==> src/rtl/watch_pkg.sv <==
// watch_pkg: shared states, cursor codes, BCD limits and hour-range helpers
package watch_pkg;
  typedef enum logic [2:0] {RUN, SET_H1, SET_H0, SET_M1, SET_M0} state_t;
  localparam logic [1:0] CUR_H1 = 2'd3, CUR_H0 = 2'd2, CUR_M1 = 2'd1, CUR_M0 = 2'd0;
  localparam logic [3:0] MAX_UNIT = 4'd9, MAX_TEN = 4'd5;
  localparam logic [3:0] MAX_H1_24 = 4'd2, MAX_H1_12 = 4'd1;
  localparam logic [3:0] MAX_H0_H2 = 4'd3, MAX_H0_12 = 4'd2;
  function automatic logic [3:0] h0_max(input logic h24, input logic [3:0] h1);
    return h24 ? (h1 == 4'd2 ? MAX_H0_H2 : MAX_UNIT) : (h1 == 4'd0 ? MAX_UNIT : MAX_H0_12);
  endfunction
  // 12h hours never show 00, so h0 starts at 1 while h1 is 0
  function automatic logic [3:0] h0_min(input logic h24, input logic [3:0] h1);
    return {3'b000, !h24 && h1 == 4'd0};
  endfunction
  function automatic logic [1:0] cursor_of(input state_t s);
    return s == SET_H1 ? CUR_H1 : s == SET_H0 ? CUR_H0 : s == SET_M1 ? CUR_M1 : CUR_M0;
  endfunction
  function automatic state_t next_digit(input state_t s);
    return s == SET_H1 ? SET_H0 : s == SET_H0 ? SET_M1 : s == SET_M1 ? SET_M0 : s == SET_M0 ? SET_H1 : RUN;
  endfunction
endpackage

==> src/rtl/bcd_digit_inc.sv <==
// bcd_digit_inc: next value of one BCD digit, wrapping from max_val to min_val
// d/min_val/max_val: current digit and its legal range; en: step this cycle
// q: next digit value; carry: en while at max (wrap happened)
module bcd_digit_inc (
  input  logic [3:0] d,
  input  logic [3:0] min_val,
  input  logic [3:0] max_val,
  input  logic       en,
  output logic [3:0] q,
  output logic       carry
);
  assign carry = en & (d >= max_val);
  assign q = !en ? d : carry ? min_val : d + 4'd1;
endmodule

==> src/rtl/watch_time_controller.sv <==
// watch_time_controller: hh:mm:ss timekeeping with button-driven digit editing
// clk/reset_n: clock and async active-low reset; tick_1hz: one-cycle second pulse
// btn_mode/btn_next/btn_up: debounced button levels
// h1..s0: BCD time digits; setting: in a SET state; cursor: edited digit; blank: blink mask
module watch_time_controller import watch_pkg::*; #(
  parameter bit HOUR24       = 1'b1,
  parameter int BLINK_CYCLES = 25_000_000
) (
  input  logic       clk,
  input  logic       reset_n,
  input  logic       tick_1hz,
  input  logic       btn_mode,
  input  logic       btn_next,
  input  logic       btn_up,
  output logic [3:0] h1,
  output logic [3:0] h0,
  output logic [3:0] m1,
  output logic [3:0] m0,
  output logic [3:0] s1,
  output logic [3:0] s0,
  output logic       setting,
  output logic [1:0] cursor,
  output logic [3:0] blank
);
  localparam int CW = $clog2(BLINK_CYCLES);
  localparam logic [3:0] H1_MAX = HOUR24 ? MAX_H1_24 : MAX_H1_12;
  state_t state;
  logic mode_h, next_h, up_h, phase, run, tk, do_mode, do_next, do_up;
  logic [CW-1:0] cnt;
  logic [3:0] s0_n, s1_n, m0_n, m1_n, h0_n, h1_n, h0_lo, h0_fix;
  logic c_s0, c_s1, c_m0, c_m1, c_h0, day_wrap_unused;
  assign run     = state == RUN;
  assign do_mode = btn_mode & ~mode_h;
  assign do_next = btn_next & ~next_h & ~do_mode;
  assign do_up   = btn_up & ~up_h & ~do_mode & ~do_next;
  assign tk      = run & tick_1hz & ~do_mode;
  assign setting = ~run;
  assign cursor  = cursor_of(state);
  assign blank   = phase ? 4'b0001 << cursor : 4'b0000;
  // A counting wrap of h0 always toggles a 12h h1, so its restart value follows the new h1
  assign h0_lo = run ? h0_min(HOUR24, {3'b000, ~h1[0]}) : h0_min(HOUR24, h1);
  bcd_digit_inc u_s0 (.d(s0), .min_val(4'd0), .max_val(MAX_UNIT), .en(tk), .q(s0_n), .carry(c_s0));
  bcd_digit_inc u_s1 (.d(s1), .min_val(4'd0), .max_val(MAX_TEN), .en(c_s0), .q(s1_n), .carry(c_s1));
  bcd_digit_inc u_m0 (.d(m0), .min_val(4'd0), .max_val(MAX_UNIT),
    .en(c_s1 | (do_up && state == SET_M0)), .q(m0_n), .carry(c_m0));
  bcd_digit_inc u_m1 (.d(m1), .min_val(4'd0), .max_val(MAX_TEN),
    .en((c_m0 & tk) | (do_up && state == SET_M1)), .q(m1_n), .carry(c_m1));
  bcd_digit_inc u_h0 (.d(h0), .min_val(h0_lo), .max_val(h0_max(HOUR24, h1)),
    .en((c_m1 & tk) | (do_up && state == SET_H0)), .q(h0_n), .carry(c_h0));
  bcd_digit_inc u_h1 (.d(h1), .min_val(4'd0), .max_val(H1_MAX),
    .en((c_h0 & tk) | (do_up && state == SET_H1)), .q(h1_n), .carry(day_wrap_unused));
  // Editing h1 can leave h0 out of range for the new tens digit; snap it to the new minimum
  assign h0_fix = (do_up && state == SET_H1 &&
    (h0 > h0_max(HOUR24, h1_n) || h0 < h0_min(HOUR24, h1_n))) ? h0_min(HOUR24, h1_n) : h0_n;
  always_ff @(posedge clk or negedge reset_n)
    if (!reset_n) begin
      state <= RUN;
      {mode_h, next_h, up_h} <= 3'b000;
      h1 <= HOUR24 ? 4'd0 : 4'd1;
      h0 <= HOUR24 ? 4'd0 : 4'd2;
      {m1, m0, s1, s0} <= 16'h0000;
      cnt <= '0;
      phase <= 1'b0;
    end else begin
      {mode_h, next_h, up_h} <= {btn_mode, btn_next, btn_up};
      h1 <= h1_n;
      h0 <= h0_fix;
      m1 <= m1_n;
      m0 <= m0_n;
      s1 <= (do_mode && !run) ? 4'd0 : s1_n;
      s0 <= (do_mode && !run) ? 4'd0 : s0_n;
      state <= do_mode ? (run ? SET_H1 : RUN) : do_next ? next_digit(state) : state;
      if (run || do_mode || do_next) begin
        cnt <= '0;
        phase <= 1'b0;
      end else if (cnt == CW'(BLINK_CYCLES - 1)) begin
        cnt <= '0;
        phase <= ~phase;
      end else
        cnt <= cnt + 1'b1;
    end
endmodule

==> config.mk <==
export PLATFORM = ihp-sg13g2
export DESIGN_NAME = watch_time_controller
export DESIGN_NICKNAME = d
export VERILOG_FILES = /design/src/rtl/watch_pkg.sv /design/src/rtl/bcd_digit_inc.sv /design/src/rtl/watch_time_controller.sv
export SDC_FILE = /design/constraint.sdc
export NUM_CORES = 1
export LEC_CHECK = 0
export ABC_AREA = 1
export CAP_MARGIN = 0
export CORE_MARGIN = 20
export CORE_UTILIZATION = 55
export CTS_CLUSTER_SIZE = 8
export DETAILED_ROUTE_END_ITERATION = 10
export DONT_BUFFER_PORTS = 1
export PLACE_DENSITY_LB_ADDON = 0.3
export SYNTH_ARGS = -nofsm -noshare
export SYNTH_HDL_FRONTEND = slang
export SYNTH_SLANG_ARGS = --single-unit
==> constraint.sdc <==
create_clock -name clk -period 1.8 [get_ports clk]
set_input_delay 0 -clock clk [delete_from_list [all_inputs] [get_ports clk]]
set_output_delay 0 -clock clk [all_outputs]
set_load 0.01 [all_outputs]
Word level (Yosys, flattened, before mapping). Cells that the tools add are included.

Register bits after elaboration: 56. Output and inout port bits: 31. Word-level logic and storage cells: 107. Bits in latches: 0. Memory bits (writable): 0. ROM bits: 0. Memories: 0. Input port bits: 6.

Add/sub/neg operators: 7. Shift operators: 1. Equality and inequality tests: 7. Reduce and logical (&&, ||, !) cells: 15. Magnitude comparators: 7. Mux-type cells: 30. Bitwise logic cells: 28. Multiply operators: 0. Divide/modulo/power cells: 0.

Operator list (count): 4-bit 2-to-1 mux (16); 25-bit 2-to-1 mux (2); 25-bit by 1-bit adder with 25-bit output (second input constant) (1); 25-bit equality test (second input constant) (1); 4-bit by 1-bit adder with 4-bit output (second input constant) (6); 1-bit AND (17); 3-bit 2-to-1 mux (5); 2-bit nonzero test (5); 4-bit by 2-bit equality test with 1-bit output (second input constant) (2); 4-bit by 3-bit >= comparator with 1-bit output (second input constant) (2); 4-bit >= comparator (second input constant) (2); 1-bit inverter (7); 3-bit by 2-bit equality test with 1-bit output (second input constant) (2); 1-bit logical AND (6); 1-bit 2-to-1 mux (5); 4-bit by 2-bit >= comparator with 1-bit output (second input constant) (1); 4-bit >= comparator (1); 4-bit greater-than comparator (1); 2-bit 2-to-1 mux (2); 1-bit bitwise OR (4); 1-bit by 2-bit << shifter with 4-bit output (first input constant) (1); 3-bit by 1-bit equality test with 1-bit output (second input constant) (1); 3-bit equality test (second input constant) (1); 3-bit zero test (1); other kinds (2) (3).

Longest topological paths before layout.
Depth after elaboration: 25. Depth in mapped cells: 22. Mapped depth without buffers: 22.

Modules after synthesis. Synthesis repeated with hierarchy kept, for this count alone.

Cells, all modules: 521. Area, all modules: 6687.9 µm².

By module, submodules not included: watch_time_controller (sequential area each 2743.4 µm², cells each 239, area each 4249.3 µm², times used 1); bcd_digit_inc (sequential area each 0.0 µm², cells each 47, area each 406.4 µm², times used 6).

Least setup slack after synthesis. No wires, ideal clock.

Kind: reg-to-reg. From: reg cnt[0]. To: reg cnt[24]. Data arrival time: 1.693 ns. Clock period less this slack: 1.815 ns. Stages on the path, launching flop included: 21. Slack: -0.015 ns. Data required time: 1.677 ns. Buffers on the path: 0. Path through: dfrbpq_1 -> nand2_2 -> nor2b_2 -> and2_2 -> nand2_2 -> nor2b_2 -> nand2_2 -> nor2_2 -> and2_2 -> nand2_2 -> nor2_2 -> nand2_2 -> nor2_2 -> nand2_2 -> nor2b_2 -> nand2_2 -> nor2b_2 -> and3_2 -> nand2_2 -> xor2_1 -> nor2_1.

Cells in the longest elaborated chain, start to end: 3. Elaborated cells between the ends (all ways): 4.

RTL lines: start, declared (RTL line watch_time_controller.sv:29) `logic [CW-1:0] cnt;`; start signal, assigned (RTL line watch_time_controller.sv:80) `cnt <= cnt + 1'b1;`; 25-bit by 1-bit adder with 25-bit output / 25-bit equality test (equally long branches) (RTL line watch_time_controller.sv:80, watch_time_controller.sv:76); 25-bit 2-to-1 mux (*) (RTL line watch_time_controller.sv:76) `end else if (cnt == CW'(BLINK_CYCLES - 1)) begin`; 25-bit 2-to-1 mux (*) (RTL line watch_time_controller.sv:73) `if (run || do_mode || do_next) begin`.

Mark *: on every way between the ends. The rest lies on a longest branch, timed or not. A chain may end at the register's enable or synchronous reset.

Final worst setup path.
From: reg cnt[0]. To: reg cnt[22].

Same word-level chain as after synthesis.

==> impl_metrics.yaml <==
status:
  outcome: "complete, no violations"
worst_setup_path:
  path_class: "flip-flop to flip-flop"
  critPathLaunchType: "flip-flop"
  worstReg2RegStart: "cnt[0]"
  worstRegToRegCells: 22
  worst_ep_arrival_time_ps: 1890
  worstSetupEndpointType: "flip-flop"
  required_ps: 1910
  timing.critical_path.fanout_max: 3
  regToRegEndpoint: "cnt[22]"
  timing.critical_path.slowest_cell_delay_ps: 200
  worstPathCellList: "nand2_2 -> nor2b_2 -> and2_2 -> nand2_2 -> nor2b_2 -> nand2_2 -> nor2_2 -> and2_2 -> nand2_2 -> nor2_2 -> nand2_2 -> nor2_2 -> nand2_2 -> nor2b_2 -> nand2_2 -> nor2b_2 -> inv_2 -> nor2_2 -> nand2_2 -> nor3_2 -> nor2_1 -> nor3_2"
  timing.critical_path.mode_cell: "sg13g2_nand2_2"
  crit_slowest_cell: "sg13g2_dfrbpq_2"
  setup_slack_reg_to_reg_ps: 20
die:
  fp.dieW_microns: 135
  fp.dieH_microns: 135
  top_level_ports: 37
  design.core.area_sq_um: 8620
  tap_cells: 0
  floorplan.initialDensity_pct: 58.1
  dieArea_sq_um: 18300
  number_of_placement_rows: 24
synthesis:
  yosysWarningCount: 1
  synth.cell_area_sq_um: 5010
  yosys-top-cells-area: "sg13g2_dfrbpq_1 (55%), sg13g2_nor2_1 (8.3%), sg13g2_inv_1 (6.0%), sg13g2_nand2_1 (5.1%), sg13g2_nor3_1 (4.9%)"
  synth.largest_area_cell: "sg13g2_dfrbpq_1"
  postSynthCellCount: 332
  syn_avg_cell_area_sq_um: 15.1
  synth-seq-area-share_pct: 54.8
  mappedNetlistNets: 338
  synth.distinct_cells: 27
  yosysTopAreaCellShare_pct: 54.8
  synth_seq_cells: 56
place:
  routabilityCongestion: 0.488
  detailed_place.area_sq_um: 5160
  dp_cells: 353
  pre_cts_slack_ps: -6.52
  dp_hpwl_mm: 5.74
  numPortBuffers: 0
global_routing:
  first_pass_grt_wire_length_mm: 12.5
  grt_start_max_net_pins: 57
  first_global_vias: 2206
  total_routing_resource_utilization_after_global_routing_pct: 6.02
  overflow: 0
  antenna_found_initial: 0
finish:
  fin_nets: 407
  design_area_sq_um: 5660
  layout-area-overhead-vs-synth_pct: 13.0
  layout.cells.non_filler: 399
  diodes: 0
  nFillCells: 459
  drive_above_1_share_pct: 13.5
job:
  timing.max_cap.violations: 0
power_and_ir_drop:
  design_internal_power_mw: 2.29
  power.leakage_nw: 206
  power_frac_clock_pct: 14.7
  netSwitchingFraction_pct: 22.4
  power.net_switching_uw: 660
  max-vdd-ir-drop_mv: 4.44
  totalPowerFinal_mw: 2.95
  cellPowerDensity_nw_per_um2: 521
  power_frac_comb_pct: 15.7
  power_frac_seq_pct: 69.6
sta:
  finalCritPeriodShare_pct: 99.2
  timing_hold_violations_final: 0
  drv_slew: 0
  maxClockFrequency_mhz: 560
  grt_setup_unrepaired: "yes"
  setup_slack_ps: 15.0
  final.hold.worst_slack_ps: 24.4
  skew_ps: 4.87
  timing.max_slew.rel_slack_pct: 90.4
  setup_viol: 0
  post-route-min-period_ps: 1780
  max_slew.worst_pin.slew_ps: 240
  drv_fanout: 0
detailed_routing:
  wire_per_inst_microns: 20.7
  detail_route.first_pass.iterations: 4
  antenna_left: 0
  first_iter_violations: 118
  postRouteWirelength_mm: 8.27
  vias: 2275
  post-route-drc-count: 0
  detailed_route_vias_per_instance: 5.70
clock_network:
  clk_transition_reported_paths_ps: 50
  cts.root.buffer_cell: "sg13g2_buf_4"
  clock_tree.htree_level_count: 3
  clkLatencyLatePin_ps: 230
  number_of_sinks_driven_by_the_clock_tree: 56
  clock_tree_from_tritoncts: "built"
  clock_path_buffers: 2
  cts_made_buffers: 9
min_path:
  hold_end: "state[0]"
  hold_path_class: "primary input to flip-flop"
  worstHoldStart: "btn_mode"
  hold-path-cell-count: 4
==> power groups by stage <==
stage | logic, mW | clock network, mW | registers, mW
2_1_floorplan | 0.280 | 0 | 2.07
3_3_place_gp | 0.403 | 0 | 2.08
3_5_place_dp | 0.418 | 0 | 2.08
4_1_cts | 0.447 | 0.446 | 2.06
5_1_grt | 0.517 | 0.487 | 2.07
6_report | 0.462 | 0.433 | 2.05
==> worst max-delay path by stage <==
| stage | startpoint | depth (start not counted) | slack (ps) | to |
|---|---|---|---|---|
| CTS | cnt[1] | 20 | 9 | cnt[24] |
| global placement | cnt[0] | 22 | 60 | cnt[22] |
| global route | cnt[0] | 20 | -150 | cnt[24] |
| detailed placement | cnt[0] | 20 | -7 | cnt[24] |
| floorplan | cnt[0] | 20 | -20 | cnt[24] |
| finish | cnt[0] | 22 | 20 | cnt[22] |
==> per-layer routing <==
metal | track usage, % | wire length (microns) | vias to the layer above | part of all wire [%]
Metal1 | - | - | 1239 | -
Metal2 | 15.2 | 4330 | 993 | 52
Metal3 | 9.58 | 3750 | 43 | 45
Metal4 | 0 | 197 | 0 | 2.4
Metal5 | 0 | 0 | - | 0
==> critical path: cells and delay by family, from the launching register on <==
kind                   cells  cell delay (ps)
AND/OR/NAND/NOR           21             1430
flip-flops                 1              200
buffers and inverters      1               40
==> kinds of logic after synthesis <==
group	Yosys count	share of synthesized area, %
AO/OA/AOI/OAI	24	4.56
XOR/XNOR	5	1.45
buffers and inverters	58	6.41
flip-flops	56	54.8
AND/OR/NAND/NOR	189	32.8
==> what timing repair did <==
action                     in CTS  in global routing
gates resized for setup         1                 16
hold buffers                    4                  1
setup endpoints to repair       3                 11
hold endpoints to repair       61                  3
pin swaps                       0                  6
setup buffers                   4                 18
==> synthesized netlist by cell type <==
| cell | number |
|---|---|
| sg13g2_and2_2 | 2 |
| sg13g2_inv_1 | 55 |
| sg13g2_and3_1 | 2 |
| sg13g2_nor2_1 | 57 |
| sg13g2_buf_1 | 2 |
| sg13g2_a21oi_1 | 10 |
| sg13g2_o21ai_1 | 10 |
| sg13g2_nand3_1 | 18 |
| sg13g2_a22oi_1 | 3 |
| sg13g2_nand2_2 | 13 |
| sg13g2_nor2b_2 | 4 |
| sg13g2_nor4_1 | 4 |
| sg13g2_and3_2 | 1 |
| sg13g2_nor3_2 | 2 |
| sg13g2_nor2b_1 | 10 |
| sg13g2_nor2_2 | 5 |
| sg13g2_nand2_1 | 35 |
| sg13g2_nand3b_1 | 1 |
| sg13g2_nand2b_1 | 3 |
| sg13g2_nand4_1 | 4 |
| sg13g2_inv_2 | 1 |
| sg13g2_xor2_1 | 4 |
| sg13g2_a221oi_1 | 1 |
| sg13g2_dfrbpq_1 | 56 |
| sg13g2_xnor2_1 | 1 |
| sg13g2_and2_1 | 1 |
| sg13g2_nor3_1 | 27 |
==> through the flow <==
step	util [%]	setup TNS (ps)
finish	65.6	0
global route	65.6	-1150
global placement	59.8	0
detailed placement	59.8	-12.6
CTS	62.5	0
floorplan	-	-26.5
==> flip-flops by register name, indices dropped and copies added (netlist names) <==
name and count:
cnt 25, h0 4, h1 4, m0 4, m1 4, mode_h 1, next_h 1, phase 1
s0 4, s1 4, state 3, up_h 1
==> final cells by class <==
cell class | instances | area, sq um | share of cell area [%]
inverters | 56 | 310 | 5.48
clock buffers | 9 | 131 | 2.31
multi-input cells | 218 | 1980 | 35.0
repair buffers | 60 | 481 | 8.50
flip-flops and latches | 56 | 2750 | 48.7
==> cell usage in the layout, fill, tap and decap left out, types with 10 or more instances in the layout <==
master           instances
sg13g2_nor2_1           56
sg13g2_buf_1            55
sg13g2_inv_1            53
sg13g2_dfrbpq_1         50
sg13g2_nand2_1          30
sg13g2_nor3_1           26
sg13g2_nand2_2          18
sg13g2_nand3_1          18
sg13g2_o21ai_1          10
No activity file was read; power rests on OpenSTA's default activity.
